This run uses the IHP SG13G2 PDK with a modified .lib file. The gates' delay, capacitance and power values were changed, so the results differ from those of the original IHP SG13G2. The other PDK files (.lef, .gds, wire RC) are unchanged.

==> src/rtl/sqrt_req_arbiter.sv <==
// Round-robin arbiter sharing one CORDIC sqrt unit among N requesters.
// Ports: req_* (in/rdy), resp_* (out), sq_* (sqrt unit side), busy.
module sqrt_req_arbiter #(
  parameter int N       = 4,
  parameter int W       = 16,
  parameter int TIMEOUT = 64
) (
  input  logic           clk,
  input  logic           reset,
  input  logic [N-1:0]   req_val,
  input  logic [N*W-1:0] req_data,
  output logic [N-1:0]   req_rdy,
  output logic [N-1:0]   resp_val,
  output logic [W-1:0]   resp_data,
  output logic           resp_err,
  output logic           sq_operands_val,
  output logic [W-1:0]   sq_A,
  input  logic           sq_ready,
  input  logic [W-1:0]   sq_sqrt_x,
  input  logic           sq_sqrt_valid,
  output logic           busy
);

  localparam int PW = (N > 1) ? $clog2(N) : 1;
  localparam int CW = $clog2(TIMEOUT) + 1;

  typedef enum logic [1:0] {
    IDLE,
    ISSUE,
    WAIT,
    RESP
  } state_t;

  state_t        state;
  state_t        state_nxt;
  logic [PW-1:0] ptr;
  logic [PW-1:0] gidx;
  logic [PW-1:0] win;
  logic [W-1:0]  win_op;
  logic [W-1:0]  op_q;
  logic [W-1:0]  res_q;
  logic          err_q;
  logic [CW-1:0] cnt;
  logic          found;
  logic          grant;
  logic          win_neg;
  logic          tmo;

  // First requesting index after the last winner, wrapping modulo N.
  always_comb begin
    found = 1'b0;
    win   = ptr;
    for (int k = 1; k <= N; k++) begin
      if (!found && req_val[(int'(ptr) + k) % N]) begin
        found = 1'b1;
        win   = PW'((int'(ptr) + k) % N);
      end
    end
  end

  assign win_op  = req_data[int'(win)*W +: W];
  assign win_neg = win_op[W-1];
  assign grant   = (state == IDLE) && !reset
                && found && sq_ready;
  assign tmo     = (cnt == CW'(TIMEOUT - 1));

  always_comb begin
    state_nxt = state;
    case (state)
      IDLE:    if (grant) state_nxt = win_neg ? RESP : ISSUE;
      ISSUE:   state_nxt = WAIT;
      WAIT:    if (sq_sqrt_valid || tmo) state_nxt = RESP;
      RESP:    state_nxt = IDLE;
      default: state_nxt = IDLE;
    endcase
  end

  always_ff @(posedge clk) begin
    if (reset) begin
      state <= IDLE;
      ptr   <= PW'(N - 1);
      gidx  <= '0;
      op_q  <= '0;
      res_q <= '0;
      err_q <= 1'b0;
      cnt   <= '0;
    end else begin
      state <= state_nxt;
      case (state)
        IDLE: begin
          if (grant) begin
            ptr  <= win;
            gidx <= win;
            // Negative operands never reach the unit.
            if (win_neg) begin
              res_q <= '0;
              err_q <= 1'b1;
            end else begin
              op_q <= win_op;
            end
          end
        end
        ISSUE: cnt <= '0;
        WAIT: begin
          cnt <= cnt + CW'(1);
          // A result arriving on the timeout cycle still wins.
          if (sq_sqrt_valid) begin
            res_q <= sq_sqrt_x;
            err_q <= 1'b0;
          end else if (tmo) begin
            res_q <= '0;
            err_q <= 1'b1;
          end
        end
        default: ;
      endcase
    end
  end

  assign req_rdy         = grant ? (N'(1) << win) : '0;
  assign resp_val        = (state == RESP) ? (N'(1) << gidx) : '0;
  assign resp_data       = res_q;
  assign resp_err        = err_q;
  assign sq_operands_val = (state == ISSUE);
  assign sq_A            = op_q;
  assign busy            = (state != IDLE);

endmodule

==> config.mk <==
export PLATFORM = ihp-sg13g2
export DESIGN_NAME = sqrt_req_arbiter
export DESIGN_NICKNAME = d
export VERILOG_FILES = /design/src/rtl/sqrt_req_arbiter.sv
export SDC_FILE = /design/constraint.sdc
export NUM_CORES = 1
export LEC_CHECK = 0
export BUFFER_PORTS_ARGS = -buffer_cell sg13g2_buf_4
export CORE_AREA = 18 18 117 120
export DETAILED_ROUTE_END_ITERATION = 8
export DIE_AREA = 0 0 135 138
export LIB_FILES = /design/modified/sg13g2_stdcell_typ_1p20V_25C.lib
export PLACE_DENSITY_LB_ADDON = 0.1
export SKIP_LAST_GASP = 1
export SLEW_MARGIN = 20
export SYNTH_ARGS = -nofsm -noshare
export SYNTH_HDL_FRONTEND = slang
export SYNTH_SLANG_ARGS = --single-unit
==> constraint.sdc <==
create_clock -name clk -period 5.78 [get_ports clk]
set_clock_uncertainty 0.1 [all_clocks]
set_input_delay 1.156 -clock clk [delete_from_list [all_inputs] [get_ports clk]]
set_output_delay 1.156 -clock clk [all_outputs]
set_load 0.02 [all_outputs]
==> ihp-sg13g2_excerpts/config.mk <==
# From ihp-sg13g2/config.mk (excerpt)
# The design's config.mk overrides what is set with ?=.
export DONT_USE_CELLS += \
sg13g2_lgcp_1 \
sg13g2_sighold \
sg13g2_slgcp_1 \
sg13g2_dfrbp_2
export IO_PLACER_V ?= Metal2
export IO_PLACER_H ?= Metal3
export CORE_MARGIN ?= 17.5
export PLACE_DENSITY ?= 0.65
export MIN_ROUTING_LAYER    ?= Metal2
export MAX_ROUTING_LAYER    ?= Metal5
==> ihp-sg13g2_excerpts/tech.lef <==
# From ihp-sg13g2/lef/sg13g2_tech.lef (excerpt)
LAYER Metal1
  TYPE ROUTING ;
  DIRECTION HORIZONTAL ;
  PITCH 0.42 ;
  WIDTH 0.16 ;
END Metal1
LAYER Metal2
  TYPE ROUTING ;
  DIRECTION VERTICAL ;
  PITCH 0.48 ;
  WIDTH 0.20 ;
END Metal2
LAYER Metal3
  TYPE ROUTING ;
  DIRECTION HORIZONTAL ;
  PITCH 0.42 ;
  WIDTH 0.20 ;
END Metal3
LAYER Metal4
  TYPE ROUTING ;
  DIRECTION VERTICAL ;
  PITCH 0.48 ;
  WIDTH 0.20 ;
END Metal4
LAYER Metal5
  TYPE ROUTING ;
  DIRECTION HORIZONTAL ;
  PITCH 0.42 ;
  WIDTH 0.20 ;
END Metal5
# From ihp-sg13g2/lef/sg13g2_stdcell.lef (excerpt)
SITE CoreSite
  CLASS CORE ;
  SIZE 0.48 BY 3.78 ;
END CoreSite
==> ihp-sg13g2_excerpts/setRC.tcl <==
# From ihp-sg13g2/setRC.tcl (excerpt)
# Resistance in kohm and capacitance in pF, per um of wire. Final timing uses extracted values instead.
set_layer_rc -layer Metal2 -resistance 2.53519E-03 -capacitance 1.69121E-04
set_layer_rc -layer Metal3 -resistance 1.54329E-03 -capacitance 1.82832E-04
set_layer_rc -layer Metal4 -resistance 6.31424E-04 -capacitance 1.66454E-04
set_layer_rc -layer Metal5 -resistance 6.84051E-04 -capacitance 8.57431E-05
set_wire_rc -signal -resistance 2.07259E-03 -capacitance 1.73072E-04
set_wire_rc -clock -resistance 2.48603E-03 -capacitance 1.44812E-04
==> ihp-sg13g2_excerpts/modified/cells.lib <==
/* modified .lib: these are not the original PDK's values */
/* Excerpt of the modified library that the flow read. Cells: for some kinds of gate, the type with
   the most total area after synthesis (run 1). It also covers part of the worst setup path after
   synthesis (run 1). Some of that path's arcs have their delay table, with only the index points
   near the path's slews and loads. Further tables are examples, with their first few index points
   only. Everything else is left out. */
/* /design/modified/sg13g2_stdcell_typ_1p20V_25C.lib (modified) */
library (sg13g2_stdcell_typ_1p20V_25C) {
  delay_model : table_lookup;
  capacitive_load_unit (1,pf);
  leakage_power_unit : "1pW";
  time_unit : "1ns";
  voltage_unit : "1V";
  input_threshold_pct_fall : 50;
  input_threshold_pct_rise : 50;
  nom_voltage : 1.2;
  output_threshold_pct_fall : 50;
  output_threshold_pct_rise : 50;
  slew_lower_threshold_pct_fall : 20;
  slew_lower_threshold_pct_rise : 20;
  slew_upper_threshold_pct_fall : 80;
  slew_upper_threshold_pct_rise : 80;
  power_lut_template (POWER_7x7ds1) {
    variable_1 : input_transition_time;
    variable_2 : total_output_net_capacitance;
  }
  lu_table_template (TIMING_DELAY_7x7ds1) {
    variable_1 : input_net_transition;
    variable_2 : total_output_net_capacitance;
  }
  power_lut_template (passive_POWER_7x1ds1) {
    variable_1 : input_transition_time;
  }
  cell (sg13g2_a21oi_1) {
    area : 9.072;
    pin (Y) {
      direction : "output";
      function : "!((A1*A2)+B1)";
      max_capacitance : 0.3;
      timing () {
        related_pin : "A2";
        timing_sense : negative_unate;
        timing_type : combinational;
        cell_fall (TIMING_DELAY_7x7ds1) {
          index_1 ("0.0186, 0.0966");
          index_2 ("0.001, 0.0234");
          values ( \
            "0.0511599, 0.161744", \
            "0.0848545, 0.205432" \
          );
        }
      }
    }
    pin (A1) {
      direction : "input";
      capacitance : 0.0044606;
      rise_capacitance : 0.00441916;
      fall_capacitance : 0.00450204;
    }
    pin (A2) {
      direction : "input";
      capacitance : 0.00451325;
      rise_capacitance : 0.00458181;
      fall_capacitance : 0.00444468;
    }
    pin (B1) {
      direction : "input";
      capacitance : 0.00425987;
      rise_capacitance : 0.00436422;
      fall_capacitance : 0.00415553;
    }
  }
  cell (sg13g2_a21oi_2) {
    area : 14.5152;
    pin (Y) {
      direction : "output";
      function : "!((A1*A2)+B1)";
      max_capacitance : 0.6;
      timing () {
        related_pin : "A2";
        timing_sense : negative_unate;
        timing_type : combinational;
        cell_rise (TIMING_DELAY_7x7ds1) {
          index_1 ("0.0966, 0.174, 0.3294");
          index_2 ("0.0468, 0.078");
          values ( \
            "0.256062, 0.361896", \
            "0.288628, 0.395545", \
            "0.346156, 0.459798" \
          );
        }
      }
    }
    pin (A1) {
      direction : "input";
      capacitance : 0.0086033;
      rise_capacitance : 0.008522;
      fall_capacitance : 0.00868458;
    }
    pin (A2) {
      direction : "input";
      capacitance : 0.00899881;
      rise_capacitance : 0.00913361;
      fall_capacitance : 0.00886402;
    }
    pin (B1) {
      direction : "input";
      capacitance : 0.00834736;
      rise_capacitance : 0.00855684;
      fall_capacitance : 0.00813787;
    }
  }
  cell (sg13g2_a22oi_1) {
    area : 10.8486;
    cell_leakage_power : 101.371;
    pin (Y) {
      direction : "output";
      function : "!((A1*A2)+(B1*B2))";
      max_capacitance : 0.3;
    }
    pin (A1) {
      direction : "input";
      capacitance : 0.00459334;
      rise_capacitance : 0.00455924;
      fall_capacitance : 0.00462744;
    }
    pin (A2) {
      direction : "input";
      capacitance : 0.00458162;
      rise_capacitance : 0.00465765;
      fall_capacitance : 0.00450561;
    }
    pin (B1) {
      direction : "input";
      capacitance : 0.00449605;
      rise_capacitance : 0.00469907;
      fall_capacitance : 0.00429304;
    }
    pin (B2) {
      direction : "input";
      capacitance : 0.00446278;
      rise_capacitance : 0.00455661;
      fall_capacitance : 0.00436896;
    }
  }
  cell (sg13g2_and2_1) {
    area : 9.072;
    cell_leakage_power : 74.3094;
    pin (X) {
      direction : "output";
      function : "(A*B)";
      max_capacitance : 0.3;
      timing () {
        related_pin : "A";
        timing_sense : positive_unate;
        timing_type : combinational;
        cell_rise (TIMING_DELAY_7x7ds1) {
          index_1 ("0.0186, 0.0966");
          index_2 ("0.001, 0.0234");
          values ( \
            "0.0629826, 0.128328", \
            "0.0935628, 0.159833" \
          );
        }
      }
    }
    pin (A) {
      direction : "input";
      capacitance : 0.00282224;
      rise_capacitance : 0.00282425;
      fall_capacitance : 0.00282022;
    }
    pin (B) {
      direction : "input";
      capacitance : 0.00281509;
      rise_capacitance : 0.00287434;
      fall_capacitance : 0.00275584;
    }
  }
  cell (sg13g2_buf_1) {
    area : 7.2576;
    cell_leakage_power : 87.1504;
    pin (X) {
      direction : "output";
      function : "A";
      max_capacitance : 0.3;
      timing () {
        related_pin : "A";
        timing_sense : positive_unate;
        timing_type : combinational;
        cell_rise (TIMING_DELAY_7x7ds1) {
          index_1 ("0.174, 0.3294, 0.6408");
          index_2 ("0.039, 0.0648");
          values ( \
            "0.252925, 0.337809", \
            "0.290499, 0.375", \
            "0.344698, 0.429092" \
          );
        }
      }
    }
    pin (A) {
      direction : "input";
      capacitance : 0.00244446;
      rise_capacitance : 0.00247615;
      fall_capacitance : 0.00241277;
    }
  }
  cell (sg13g2_dfrbpq_1) {
    area : 48.9888;
    cell_leakage_power : 393.097;
    pin (Q) {
      direction : "output";
      function : "IQ";
      max_capacitance : 0.3;
      timing () {
        related_pin : "CLK";
        timing_sense : non_unate;
        timing_type : rising_edge;
        cell_rise (TIMING_DELAY_7x7ds1) {
          index_1 ("0.0186, 0.0966, 0.174");
          index_2 ("0.001, 0.0234");
          values ( \
            "0.228216, 0.323472", \
            "0.283069, 0.379165", \
            "0.320546, 0.416465" \
          );
        }
      }
    }
    pin (CLK) {
      direction : "input";
      capacitance : 0.00393295;
      rise_capacitance : 0.00421648;
      fall_capacitance : 0.00360216;
      internal_power () {
        rise_power (passive_POWER_7x1ds1) {
          index_1 ("0.0186, 0.0966");
          values ( \
            "0.00972118, 0.00938124" \
          );
        }
      }
    }
    pin (D) {
      direction : "input";
      capacitance : 0.00201586;
      rise_capacitance : 0.00200153;
      fall_capacitance : 0.0020302;
    }
    pin (RESET_B) {
      direction : "input";
      capacitance : 0.00722306;
      rise_capacitance : 0.00723716;
      fall_capacitance : 0.0072113;
    }
    ff (IQ,IQN) {
      clear : "RESET_B'";
      clocked_on : "CLK";
      next_state : "D";
    }
  }
  cell (sg13g2_inv_1) {
    area : 5.4432;
    cell_leakage_power : 30.8716;
    pin (Y) {
      direction : "output";
      function : "!(A)";
      max_capacitance : 0.3;
      timing () {
        related_pin : "A";
        timing_sense : negative_unate;
        timing_type : combinational;
        cell_rise (TIMING_DELAY_7x7ds1) {
          index_1 ("0.0186, 0.0966");
          index_2 ("0.001, 0.0234");
          values ( \
            "0.0220042, 0.0908397", \
            "0.0426217, 0.136296" \
          );
        }
      }
    }
    pin (A) {
      direction : "input";
      capacitance : 0.00378503;
      rise_capacitance : 0.00385334;
      fall_capacitance : 0.00371674;
    }
  }
  cell (sg13g2_mux4_1) {
    area : 38.1024;
    cell_leakage_power : 409.178;
    pin (X) {
      direction : "output";
      function : "(A0*(!S0*!S1))+(A1*(S0*!S1))+(A2*(!S0*S1))+(A3*(S0*S1))";
      max_capacitance : 0.3;
      timing () {
        related_pin : "A0";
        timing_sense : positive_unate;
        timing_type : combinational;
        cell_rise (TIMING_DELAY_7x7ds1) {
          index_1 ("0.0186, 0.0966, 0.174");
          index_2 ("0.001, 0.0234, 0.039");
          values ( \
            "0.18699, 0.295358, 0.356513", \
            "0.231807, 0.340358, 0.401536", \
            "0.269284, 0.379124, 0.440331" \
          );
        }
      }
      internal_power () {
        related_pin : "S1";
        rise_power (POWER_7x7ds1) {
          index_1 ("0.0186, 0.0966");
          index_2 ("0.001, 0.0234, 0.039");
          values ( \
            "0.00565172, 0.00587911, 0.00591384", \
            "0.0058747, 0.00615013, 0.00616821" \
          );
        }
      }
    }
    pin (A0) {
      direction : "input";
      capacitance : 0.00370059;
      rise_capacitance : 0.00375842;
      fall_capacitance : 0.00364276;
    }
    pin (A1) {
      direction : "input";
      capacitance : 0.00367045;
      rise_capacitance : 0.00372473;
      fall_capacitance : 0.00361619;
    }
    pin (A2) {
      direction : "input";
      capacitance : 0.0036988;
      rise_capacitance : 0.00375432;
      fall_capacitance : 0.00364327;
    }
    pin (A3) {
      direction : "input";
      capacitance : 0.00378094;
      rise_capacitance : 0.00383491;
      fall_capacitance : 0.00372695;
    }
    pin (S0) {
      direction : "input";
      capacitance : 0.0109709;
      rise_capacitance : 0.0130748;
      fall_capacitance : 0.00886698;
    }
    pin (S1) {
      direction : "input";
      capacitance : 0.00667401;
      rise_capacitance : 0.00674749;
      fall_capacitance : 0.00660052;
    }
  }
  cell (sg13g2_nand2_1) {
    area : 7.2576;
    pin (Y) {
      direction : "output";
      function : "!(A*B)";
      max_capacitance : 0.3;
      timing () {
        related_pin : "A";
        timing_sense : negative_unate;
        timing_type : combinational;
        cell_fall (TIMING_DELAY_7x7ds1) {
          index_1 ("0.174, 0.3294");
          index_2 ("0.001, 0.0234");
          values ( \
            "0.101948, 0.311857", \
            "0.129168, 0.39859" \
          );
        }
      }
    }
    pin (A) {
      direction : "input";
      capacitance : 0.00357855;
      rise_capacitance : 0.00363027;
      fall_capacitance : 0.00352683;
    }
    pin (B) {
      direction : "input";
      capacitance : 0.00369287;
      rise_capacitance : 0.00383908;
      fall_capacitance : 0.00354665;
    }
  }
  cell (sg13g2_nand3b_1) {
    area : 12.7008;
    cell_leakage_power : 63.2263;
    pin (Y) {
      direction : "output";
      function : "!(!A_N*B*C)";
      max_capacitance : 0.3;
    }
    pin (A_N) {
      direction : "input";
      capacitance : 0.00275597;
      rise_capacitance : 0.00279312;
      fall_capacitance : 0.00271881;
    }
    pin (B) {
      direction : "input";
      capacitance : 0.00368663;
      rise_capacitance : 0.0038177;
      fall_capacitance : 0.00355555;
    }
    pin (C) {
      direction : "input";
      capacitance : 0.0037074;
      rise_capacitance : 0.00385783;
      fall_capacitance : 0.00355698;
    }
  }
  cell (sg13g2_nor2b_1) {
    area : 9.072;
    cell_leakage_power : 82.0625;
    pin (Y) {
      direction : "output";
      function : "!(A+!B_N)";
      max_capacitance : 0.3;
      timing () {
        related_pin : "A";
        timing_sense : negative_unate;
        timing_type : combinational;
        cell_rise (TIMING_DELAY_7x7ds1) {
          index_1 ("0.174, 0.3294");
          index_2 ("0.001, 0.0234");
          values ( \
            "0.0847396, 0.284162", \
            "0.104973, 0.353988" \
          );
        }
      }
      internal_power () {
        related_pin : "B_N";
        rise_power (POWER_7x7ds1) {
          index_1 ("0.0186, 0.0966, 0.174");
          index_2 ("0.001, 0.0234, 0.039");
          values ( \
            "0.00414755, 0.00430654, 0.00429519", \
            "0.00405284, 0.00425635, 0.0043454", \
            "0.00402114, 0.00420806, 0.00421455" \
          );
        }
      }
    }
    pin (A) {
      direction : "input";
      capacitance : 0.00324506;
      rise_capacitance : 0.00332709;
      fall_capacitance : 0.00316303;
    }
    pin (B_N) {
      direction : "input";
      capacitance : 0.00251518;
      rise_capacitance : 0.0025487;
      fall_capacitance : 0.00248167;
    }
  }
  cell (sg13g2_o21ai_1) {
    area : 9.072;
    cell_leakage_power : 68.3856;
    pin (Y) {
      direction : "output";
      function : "!((A1+A2)*B1)";
      max_capacitance : 0.3;
      timing () {
        related_pin : "A1";
        timing_sense : negative_unate;
        timing_type : combinational;
        cell_rise (TIMING_DELAY_7x7ds1) {
          index_1 ("0.0186, 0.0966, 0.174");
          index_2 ("0.001, 0.0234");
          values ( \
            "0.0875624, 0.292951", \
            "0.124906, 0.335402", \
            "0.149188, 0.371732" \
          );
        }
      }
    }
    pin (A1) {
      direction : "input";
      capacitance : 0.00445045;
      rise_capacitance : 0.00457272;
      fall_capacitance : 0.00432817;
    }
    pin (A2) {
      direction : "input";
      capacitance : 0.00440959;
      rise_capacitance : 0.00465635;
      fall_capacitance : 0.00416283;
    }
    pin (B1) {
      direction : "input";
      capacitance : 0.00423671;
      rise_capacitance : 0.0043555;
      fall_capacitance : 0.00411792;
    }
  }
  cell (sg13g2_or4_1) {
    area : 14.5152;
    cell_leakage_power : 68.26;
    pin (X) {
      direction : "output";
      function : "(A+B+C+D)";
      max_capacitance : 0.3;
      timing () {
        related_pin : "A";
        timing_sense : positive_unate;
        timing_type : combinational;
        cell_rise (TIMING_DELAY_7x7ds1) {
          index_1 ("0.0186, 0.0966");
          index_2 ("0.001, 0.0234");
          values ( \
            "0.0749805, 0.152282", \
            "0.122799, 0.199931" \
          );
        }
      }
    }
    pin (A) {
      direction : "input";
      capacitance : 0.00287251;
      rise_capacitance : 0.00288713;
      fall_capacitance : 0.00285789;
    }
    pin (B) {
      direction : "input";
      capacitance : 0.00277184;
      rise_capacitance : 0.0028108;
      fall_capacitance : 0.00273289;
    }
    pin (C) {
      direction : "input";
      capacitance : 0.00273547;
      rise_capacitance : 0.00279206;
      fall_capacitance : 0.0026789;
    }
    pin (D) {
      direction : "input";
      capacitance : 0.00264434;
      rise_capacitance : 0.00276009;
      fall_capacitance : 0.00252859;
    }
  }
  cell (sg13g2_tiehi) {
    area : 7.2576;
    cell_leakage_power : 31.3557;
    pin (L_HI) {
      direction : "output";
      function : "1";
    }
  }
}
(results with the modified .lib)
# The excerpt's cells in the synthesized netlist (run 1)
# synth_cell_usage
cell	n	total_area_um2
dfrbpq_1	45	2204.5
mux4_1	15	571.5
nor2b_1	41	372.0
a22oi_1	22	238.7
nand3b_1	18	228.6
o21ai_1	23	208.7
buf_1	19	137.9
nand2_1	13	94.3
a21oi_1	7	63.5
inv_1	8	43.5
and2_1	4	36.3
a21oi_2	1	14.5
or4_1	1	14.5
tiehi	1	7.3
other types (18)	77	923.5
all cells	295	5159.3

# Slew, load and delay along the worst setup path after synthesis (run 1)
# OpenSTA, ideal clock, no wires.
# synth_launch
path_kind	input -> output
input_arrival_ns	1.1560
# synth_path_arcs
cell	arc	edge_in_out	input_slew_ns	output_load_pF	cell_delay_ns	out_arrival_ns
nor2b_1	B_N->Y	rise->rise	0.0000	0.0046	0.1019	1.2579
a21oi_1	A2->Y	rise->fall	0.0834	0.0130	0.1426	1.4004
a21oi_2	A2->Y	fall->rise	0.1142	0.0574	0.2995	1.6999
buf_1	A->X	rise->rise	0.3054	0.0610	0.3566	2.0566
nand2_1	A->Y	rise->fall	0.3023	0.0108	0.2380	2.2946
nor2b_1	A->Y	fall->rise	0.1858	0.0200	0.2586	2.5532
# synth_capture
arrival_ns	2.5532
required_time_ns	4.5240
setup_slack_ns	1.9708

(results with the modified .lib)
==> results of run 1 <==
metal layers:
metal,GRT usage (%),vias to the layer above,part of all wire (%)
Metal5,0,-,0
Metal4,0.391,0,2.7
Metal3,14.5,62,45
Metal2,23.2,1160,52
Metal1,-,1446,-
Yosys cell counts:
cell / count
a221oi_1: 3
buf_1: 19
a21oi_2: 1
a22oi_1: 22
tiehi: 1
o21ai_1: 23
a21oi_1: 7
nand3_1: 5
nand2b_1: 4
buf_2: 1
or4_1: 1
nor4_1: 4
nand2_1: 13
tielo: 1
nor2_1: 18
nand3b_1: 18
and2_1: 4
dfrbpq_1: 45
mux4_1: 15
or2_1: 1
nor3_1: 9
and4_1: 1
and3_1: 1
nand4_1: 1
nand2_2: 1
buf_4: 1
buf_8: 3
inv_1: 8
nor2_2: 1
a21o_1: 5
nor2b_1: 41
mux2_1: 17
path summary, 6_finish.rpt:
check / startpoint / end / slack, ns
max: req_val[3] / req_rdy[0] / 1.97
min reg2reg: resp_data[10] / resp_data[10] / 0.43
min: resp_data[10] / resp_data[10] / 0.43
max reg2reg: ptr[1] / sq_A[4] / 2.44
cells by family (layout without fill, tap and decap cells):
logic type             after synthesis  after routing  synth area share, %
AND/OR/NAND/NOR                    123            123                 22.3
multiplexers                        32             32                 17.1
flip-flops                          45             45                 42.7
other                                2             46                0.281
AO/OA/AOI/OAI                       61             61                 12.3
buffers and inverters               32            177                 5.35
stage by stage:
step                cell area, sq um  cells  total power (uW)  util (%)
floorplan                       5480    339               605         -
global placement                7320    472               684      75.7
detailed placement              7320    472               690      75.7
CTS                             7500    484               819      77.5
global route                    7500    484               857      77.5
finish                          7500    484               814      77.5
worst reg2reg max path: stages, from the launching register on:
cell      delay [ns]
dfrbpq_1        0.43
mux2_1          0.23
a22oi_1         0.19
nand2_2         0.17
buf_1           0.28
a22oi_1         0.16
a221oi_1        0.88
buf_2           0.43
mux2_1          0.29
power by group:
group,total [uW],internal (uW),switching (uW)
Clock,132,46.3,85.6
Combinational,247,112,136
Sequential,435,413,21.8
Total,814,571,243
state kept, by name, indices dropped and copies added, names as in the netlist:
signal,count
cnt,7
gidx,2
ptr,2
resp_data,16
resp_err,1
sq_A,15
state,2
cell type report:
type / count / share of cell area (%)
Timing Repair Buffer: 157 / 27.7
Sequential cell: 45 / 29.4
Multi-Input combinational cell: 216 / 35.5
Inverter: 8 / 0.581
Tie cell: 46 / 4.45
Clock buffer: 12 / 2.32
==> results.md, run 1 <==
* Slew @ Worst Pin at ~1.0 ns
* HPWL Detailed at 10400 um
* Tap Count at 0
* First-pass GRT wire length at 19300 um
* Ant diodes at 0
* Metal4 WL at 339 um
* Area fraction of the dominant cell type after synthesis at 42.7%
* Via-per-instance ratio at between 5 and 6
* Hold buffer count at cts at 0
* Crit. End Element: output port
* Die width at 135 um
* Core ar. at 0.00967 sq mm
* Max Cap Violations at 0
* Total Routing Usage GR at 9.29%
* Post-synth top area cell: dfrbpq_1
* R2r worst-path depth at 8
* Clock slew at reported path FFs at 0.06 ns
* Post-synthesis sequential area ratio at between 40% and 50%
* Final nets at around 570
* Area of the multi-input gates at roughly 0.0027 sq mm
* Slack of the critical path at 1.97 ns
* Critical path type: input pin to output port
* Worst hold path class: register to register
* Endpoints failing setup at 0
* CTS resizes at 0
* Die Ht at 138 um
* Drt wl/cell at 25.7 um
* Worst vdd ir at roughly 1.3 mV
* CTS tree: done
* Max-fanout violation count at 0
* Boundary Pins at 131
* RePlAce Congestion at 0.598
* Starting DRC count in detailed routing at roughly 250
* Synth unique cells at 32
* Vias in the first global route at roughly 2800
* CP max-delay cell: a22oi_1
* Die area at 0.0186 sq mm
* Most common cell after layout, fill and taps aside: buf_4
* Largest net degree at the start of global routing at 9
* Final setup TNS at 0 ns
* Ratio of final minimum period to clock period at 65.9%
* Clock sink count at 45
* Drt drc at 0
* Max incr delay on CP at about 0.27 ns
* CP startpoint kind: input pin
* Port bufs at 129
* Area growth syn-to-layout at 45.3%
* Hold Path Depth at 2
* Pwr Density at 109 mW/mm^2
* Top cell by count, worst path: buf_4
* Fill count at 411
* Final hold violations at 0
* Slew HR at 58.4%
* Flops & latches, synth at 45
* Commonest non-fill, non-tap cells in the layout: buf_4 (141), dfrbpq_1 (45), tiehi (45)
* WL Metal2 at 6510 um
* Metal3 wire len at between 5000 and 6000 um
* Reg area at roughly 0.0022 sq mm
* CP Data Arrival Time at 2.55 ns
* Min Hold Slack at around 0.43 ns
* CTS buffer count at 9
* Worst Path Max Fanout at 8
* Largest cells by area after synthesis: dfrbpq_1 (43%), mux4_1 (11%), nor2b_1 (7.2%)
* Via count at roughly 2700
* Fmax achieved at approximately 260 MHz
* Starting Density at 53.4%
* Tmin final at ~3.8 ns
* Overflow after GRT at 0
* Worst Path Buf+Inv at 3
* RSZ-0062 raised after global routing: no
* Post-route ant nets at 0
* Post-place setup slack at about 1.7 ns
* Synth warnings at 1
* Fin. max-slew vios at 0
* Share of cells above drive strength 1 at 30.0%
* Clk buf depth at 2
* CP cell instances: buf_4 > mux2_1 > a22oi_1 > nand2_2 > buf_1 > nor3_1 > buf_4
* Post-Synthesis Cells at ~300
* Worst-Skew Late Latency at 0.30 ns
* Syn_area_per_cell at 17.5 sq um
* FP Rows at 26
* Worst path top cell family by delay: buffers and inverters
* Stages on the worst setup path at 7
* Root cell of the clock tree: buf_4
* Htree depth at 3
* Buffer count from post-CTS setup fixing at 0
* Antenna violations before repair at 0
* Leak at 0.129 uW
* Final wirelength at 12400 um
* Required @ worst endpoint at 4.52 ns
* Outcome: completed
* Post-synthesis cell area at a little over 0.005 sq mm
* First drt pass iteration count at 4
Power figures use the tool's default switching activity.
==> run 2: changes to the inputs <==
--- a/config.mk
+++ b/config.mk
@@ -5,10 +5,11 @@
 export SDC_FILE = /design/constraint.sdc
 export NUM_CORES = 1
 export LEC_CHECK = 0
+export ABC_AREA = 1
 export BUFFER_PORTS_ARGS = -buffer_cell sg13g2_buf_4
-export CORE_AREA = 18 18 117 120
+export CORE_AREA = 18 18 126 129
 export DETAILED_ROUTE_END_ITERATION = 8
-export DIE_AREA = 0 0 135 138
+export DIE_AREA = 0 0 144 147
 export LIB_FILES = /design/modified/sg13g2_stdcell_typ_1p20V_25C.lib
 export PLACE_DENSITY_LB_ADDON = 0.1
 export SKIP_LAST_GASP = 1
==> constraint.sdc (replaced) <==
create_clock -name clk -period 3.2 [get_ports clk]
set_clock_uncertainty 0.1 [all_clocks]
set_input_delay 0.64 -clock clk [delete_from_list [all_inputs] [get_ports clk]]
set_output_delay 0.64 -clock clk [all_outputs]
set_load 0.02 [all_outputs]
(results with the modified .lib)
==> run 2 against run 1 <==
Net effect: sequential cell count unchanged; setup slack got worse by 1.8 ns; synthesized area increased by 1.7%; sequential share of layout area decreased by 0.61 points; wire length increased by 2.5%; combinational power increased to 5.5 times the previous value; count of clock-buffer cells in the layout unchanged; clock power increased by 73%; register-to-register slack got worse by 2.1 ns; critical path type is now register to output port; critical endpoint is now req_rdy[3]; highest routed layer unchanged.
==> results.md, run 2 <==
* Worst-Skew Late Latency at between 0.2 and 0.3 ns
* List of most frequent post-synthesis cells: nor3_1 (57), nor2_1 (52), nor2b_1 (52), and2_1 (51), dfrbpq_1 (45)
* Worst vdd ir at 3.58 mV
* Root cell of the clock tree: buf_4
* Final hold violations at 0
* Crit. Startpoint: ptr[0]
* Clock slew at reported path FFs at around 0.060 ns
* Final Util at approximately 65%
* Metal4 WL at 129 um
* Ant diodes at 0
* WL Metal2 at between 6000 and 7000 um
* Via-per-instance ratio at just over 5
* Core ar. at approximately 0.012 sq mm
* Die width at 144 um
* CP cell instances: buf_1 > nor2_1 > nor2_1 > nor2_1 > nor2_2 > inv_2 > a21oi_2 > xnor2_1 > nand2_1 > nor2_1 > buf_4
* Most numerous cell in the Yosys netlist: nor3_1
* Hold Startpoint: resp_data[1]
* Outcome: completed
* Vias in the first global route at around 3100
* Drt wl/cell at ~22 um
* HPWL Detailed at approximately 11000 um
* Crit. End Element: output port
* CP max-delay cell: dfrbpq_1
* Most common cell after layout, fill and taps aside: buf_4
* Pwr Density at 326 mW/mm^2
* Die Ht at roughly 150 um
* First-pass GRT wire length at 20100 um
* Post-Synthesis Cells at 380
* Antenna violations before repair at 0
* Boundary Pins at 131
* Post-synth top area cell: dfrbpq_1
* Ratio of final minimum period to clock period at 95.1%
* Post-route ant nets at 0
* Flops & latches, synth at between 40 and 50
* Largest net degree at the start of global routing at 9
* Worst path top cell family by delay: simple AND/OR/NAND/NOR gates
* Fill count at 651
* Slew @ Worst Pin at 0.270 ns
* Required @ worst endpoint at 2.46 ns
* RSZ-0062 raised after global routing: yes
* Tap Count at 0
* Simple-Gate Fraction of Synth Area at 47.9%
* Slew HR at 89.2%
* CTS buffer count at 9
* Inst Count DP at 563
* Clk buf depth at 2
* Commonest non-fill, non-tap cells in the layout: buf_4 (141), nor3_1 (57), nor2_1 (52), nor2b_1 (52), and2_1 (51)
* Largest family of logic cells by synthesized area: simple AND/OR/NAND/NOR gates
* Finished Layout Cells at slightly below 600
* CTS resizes at 0
* Metal3 wire len at 6060 um
* Max incr delay on CP at 0.40 ns
* Worst hold path class: register to register
* Post-synthesis cell area at 0.00525 sq mm
* Max Cap Violations at 0
* Overflow after GRT at 0
* Tmin final at 3.04 ns
* Max-fanout violation count at 0
* CP Data Arrival Time at around 2.3 ns
* Synth Flop Type: dfrbpq_1
* Final nets at 664
* Final wirelength at approximately 13000 um
* First drt pass iteration count at 4
* Area growth syn-to-layout at 45.9%
* FP Rows at 29
* Clock sink count at between 40 and 50
* Synth warnings at 1
* Via count at 2901
* Area fraction of the dominant cell type after synthesis at 42.0%
* Post-synthesis mux area share at 0%
* Drt drc at 0
* Endpoints failing setup at 0
* Max reg flops at 16
* RR Startpoint: ptr[0]
* Share of cells above drive strength 1 at 30.3%
* Synth unique cells at 25
* Starting DRC count in detailed routing at 114
* Xor and xnor fraction of the mapped netlist area at less than 1%
* Top cell by count, worst path: nor2_1
* Die area at 0.0212 sq mm
* Largest cells by area after synthesis: dfrbpq_1 (42%), nor3_1 (9.9%), nor2b_1 (9.0%)
* Leak at 0.185 uW
* Critical path type: register to output port
* Worst Path Buf+Inv at 3
* CP startpoint kind: register
* Htree depth at 3
* Worst Path Max Fanout at 6
* RePlAce Congestion at 0.594
* Starting Density at 44.5%
* Fmax achieved at 329 MHz
* Post-synthesis sequential area ratio at a little over two fifths
* Total Routing Usage GR at 8.33%
* CTS tree: done
* Fin. max-slew vios at 0
* Post-synthesis compound-gate area fraction at 2.80%
* Syn_area_per_cell at 13.8 sq um
* Port bufs at around 130
* Top Metal Used: Metal4
## run 2: cell types whose count changed in the layout (fill, tap and decap cells not counted), sizes merged, moves of 16 or more
cell,change
and2,+47
a22oi,-22
nand3b,-18
mux2,-17
o21ai,-23
inv,+16
nor3,+60
nor2,+47
## run 2: layer usage
| metal | GRT usage (%) | vias up |
|---|---|---|
| Metal5 | 0 | - |
| Metal4 | 0 | 0 |
| Metal3 | 13.8 | 25 |
| Metal2 | 20.4 | 1261 |
| Metal1 | - | 1615 |
## run 2: worst paths after layout
check / endpoint / depth (start not counted) / slack [ns]
hold reg to reg: resp_data[1] / 2 / 0.36
setup reg to reg: resp_data[2] / 16 / 0.35
hold / removal: resp_data[1] / 2 / 0.36
setup / recovery: req_rdy[3] / 11 / 0.16
## run 2: report_power, final
part | internal [uW] | switching [uW]
Combinational | 468 | 889
Clock | 83.6 | 145
Sequential | 841 | 66.2
Total | 1390 | 1100
## run 2: worst min-delay path, delay by kind of cell, from the launching register on
family / cells / cell delay [ns]
DFF: 1 / 0.29
and+or+nand+nor: 2 / 0.14
## run 2: metrics by stage
stage               setup slack, ns  hold slack (ns)  area, sq um  TNS (ns)  power, uW
floorplan                     0.457            0.318         5570         0       1870
global placement              0.343            0.335         7470         0       2250
detailed placement            0.254            0.341         7470         0       2280
CTS                           0.137            0.369         7640         0       2510
global route                -0.0770            0.387         7660   -0.0870       2710
finish                        0.158            0.363         7660         0       2490
## run 2: cell families (layout without fill, tap and decap cells)
family | after synthesis | after routing
simple gates | 271 | 271
flops | 45 | 45
buf+inv | 44 | 197
compound gates | 15 | 15
xor+xnor | 3 | 3
other cells | 2 | 46
## run 2: timing repair
action / CTS / global route
hold buffers: 0 / 0
setup buffers: 0 / 2
endpoints found under the setup margin: 0 / 3
## run 2: cell type report
| cell class | instances | area, sq um | area share, % |
|---|---|---|---|
| inverters | 24 | 136 | 1.78 |
| tie cells | 46 | 334 | 4.36 |
| repair buffers | 161 | 2100 | 27.5 |
| clock buffers | 12 | 174 | 2.27 |
| multi-input cells | 289 | 2700 | 35.3 |
| flip-flops and latches | 45 | 2200 | 28.8 |
==> run 3: changes to the inputs <==
--- a/config.mk
+++ b/config.mk
@@ -7,9 +7,9 @@
 export LEC_CHECK = 0
 export ABC_AREA = 1
 export BUFFER_PORTS_ARGS = -buffer_cell sg13g2_buf_4
-export CORE_AREA = 18 18 126 129
+export CORE_AREA = 25 25 102 181
 export DETAILED_ROUTE_END_ITERATION = 8
-export DIE_AREA = 0 0 144 147
+export DIE_AREA = 0 0 127 206
 export LIB_FILES = /design/modified/sg13g2_stdcell_typ_1p20V_25C.lib
 export PLACE_DENSITY_LB_ADDON = 0.1
 export SKIP_LAST_GASP = 1
(results with the modified .lib)
==> run 3 against run 2 <==
Net effect: global-route usage down 0.68 points; sequential cell count did not move; register-to-register slack improved by 0.12 ns.
==> results.md, run 3 (synthesis results as in run 2) <==
* CP Data Arrival Time at 2.22 ns
* Drt drc at 0
* Die width at 127 um
* Outcome: completed
* Endpoints failing setup at 0
* Fmax achieved at 337 MHz
* Commonest non-fill, non-tap cells in the layout: buf_4 (132), nor3_1 (57), nor2_1 (52), nor2b_1 (52), and2_1 (51)
* CTS resizes at 0
* Tap Count at 0
* Final nets at roughly 670
* CTS buffer count at 9
* Vias in the first global route at 3044
* Antenna violations before repair at 0
* FP Rows at 40
* Htree depth at 3
* HPWL Detailed at 12300 um
* Via count at between 2000 and 3000
* Min Hold Slack at 0.351 ns
* Top cell by count, worst path: buf_1
* Share of cells above drive strength 1 at 30.6%
* RSZ-0062 raised after global routing: yes
* Final wirelength at 14000 um
* Metal4 WL at 473 um
* Clock sink count at between 40 and 50
* CP startpoint kind: register
* Crit. End Element: output port
* Final hold violations at 0
* Fill count at 641
* Worst Path Max Fanout at 8
* Fin. max-slew vios at 0
* Port bufs at 129
* Core ar. at around 0.012 sq mm
* CTS tree: done
* Starting DRC count in detailed routing at 150
* Boundary Pins at 131
* Pwr Density at approximately 330 mW/mm^2
* Clk buf depth at 2
* Worst vdd ir at 2.83 mV
* CP max-delay cell: dfrbpq_2
* RePlAce Congestion at slightly below 0.6
* Worst-Skew Late Latency at 0.21 ns
* Hold buffer count at cts at 0
* Worst hold path class: register to register
* WL Metal2 at 7130 um
* Power Total at 2590 uW
* Area growth syn-to-layout at 47.9%
* Clock slew at reported path FFs at approximately 0.040 ns
* Drt wl/cell at 24.1 um
* Die area at roughly 0.026 sq mm
* Ant diodes at 0
* Critical path type: register to output port
* Metal3 wire len at between 6000 and 7000 um
* Starting Density at ~45%
* Root cell of the clock tree: buf_8
* First-pass GRT wire length at 21500 um
* Required @ worst endpoint at ~2.5 ns
* First drt pass iteration count at 4
* Post-route ant nets at 0
* Tmin final at about 3.0 ns
* Ratio of final minimum period to clock period at 92.6%
* CP cell instances: buf_1 > xor2_1 > nor2b_2 > nor3_1 > a21oi_1 > nor2_2 > buf_1 > nor2_1 > and2_1 > buf_4
* Max incr delay on CP at 0.36 ns
* Leak at 0.175 uW
* Largest net degree at the start of global routing at 9
* Total Routing Usage GR at 7.65%
* Buffer count from post-CTS setup fixing at 0
* Max Cap Violations at 0
* Via-per-instance ratio at 5.01
* Max reg flops at 16
* Most common cell after layout, fill and taps aside: buf_4
* Slew @ Worst Pin at 0.325 ns
* Max-fanout violation count at 0
* Die Ht at just over 200 um
* Slew HR at 87.1%
* Top Metal Used: Metal4
* Overflow after GRT at 0
[run 3: cell type report]
cell class	instances	area, sq um	area share (%)
tie cells	46	334	4.30
inverters	24	136	1.75
repair buffers	162	2130	27.4
multi-input cells	289	2700	34.8
flip-flops and latches	45	2210	28.4
clock buffers	12	256	3.30
[run 3: path summary, 6_finish.rpt]
check | start | to | slack, ns | depth (start not counted)
setup / recovery | ptr[0] | req_rdy[2] | 0.24 | 10
hold / removal | resp_data[6] | resp_data[6] | 0.35 | 2
setup reg to reg | ptr[0] | resp_data[15] | 0.47 | 14
hold reg to reg | resp_data[6] | resp_data[6] | 0.35 | 2
[run 3: worst max-delay path: cells and delay by family (launching register included)]
| family | cells | cell delay (ns) |
|---|---|---|
| AO/OA/AOI/OAI | 1 | 0.13 |
| XOR/XNOR | 1 | 0.17 |
| buffers and inverters | 3 | 0.47 |
| flip-flops | 1 | 0.36 |
| AND/OR/NAND/NOR | 5 | 0.88 |
[run 3: metal layers]
layer | global-route usage, % | vias up
Metal3 | 12.2 | 50
Metal2 | 19.2 | 1222
Metal4 | 0 | 0
Metal1 | - | 1623
Metal5 | 0 | -
[run 3: stage by stage]
stage	utilization, %	cell area [sq um]	worst slack [ns]	instances	setup TNS (ns)
after floorplan	-	5570	0.457	424	0
after global placement	65.0	7510	0.310	566	0
after detailed placement	65.0	7510	0.208	566	0
after CTS	67.3	7760	0.0904	578	0
after global routing	67.3	7760	-0.0199	578	-0.0199
final	67.3	7760	0.235	578	0
[run 3: report_power, final]
part,internal [uW],switching (uW)
clock network,147,174
registers,846,63.7
logic,478,882
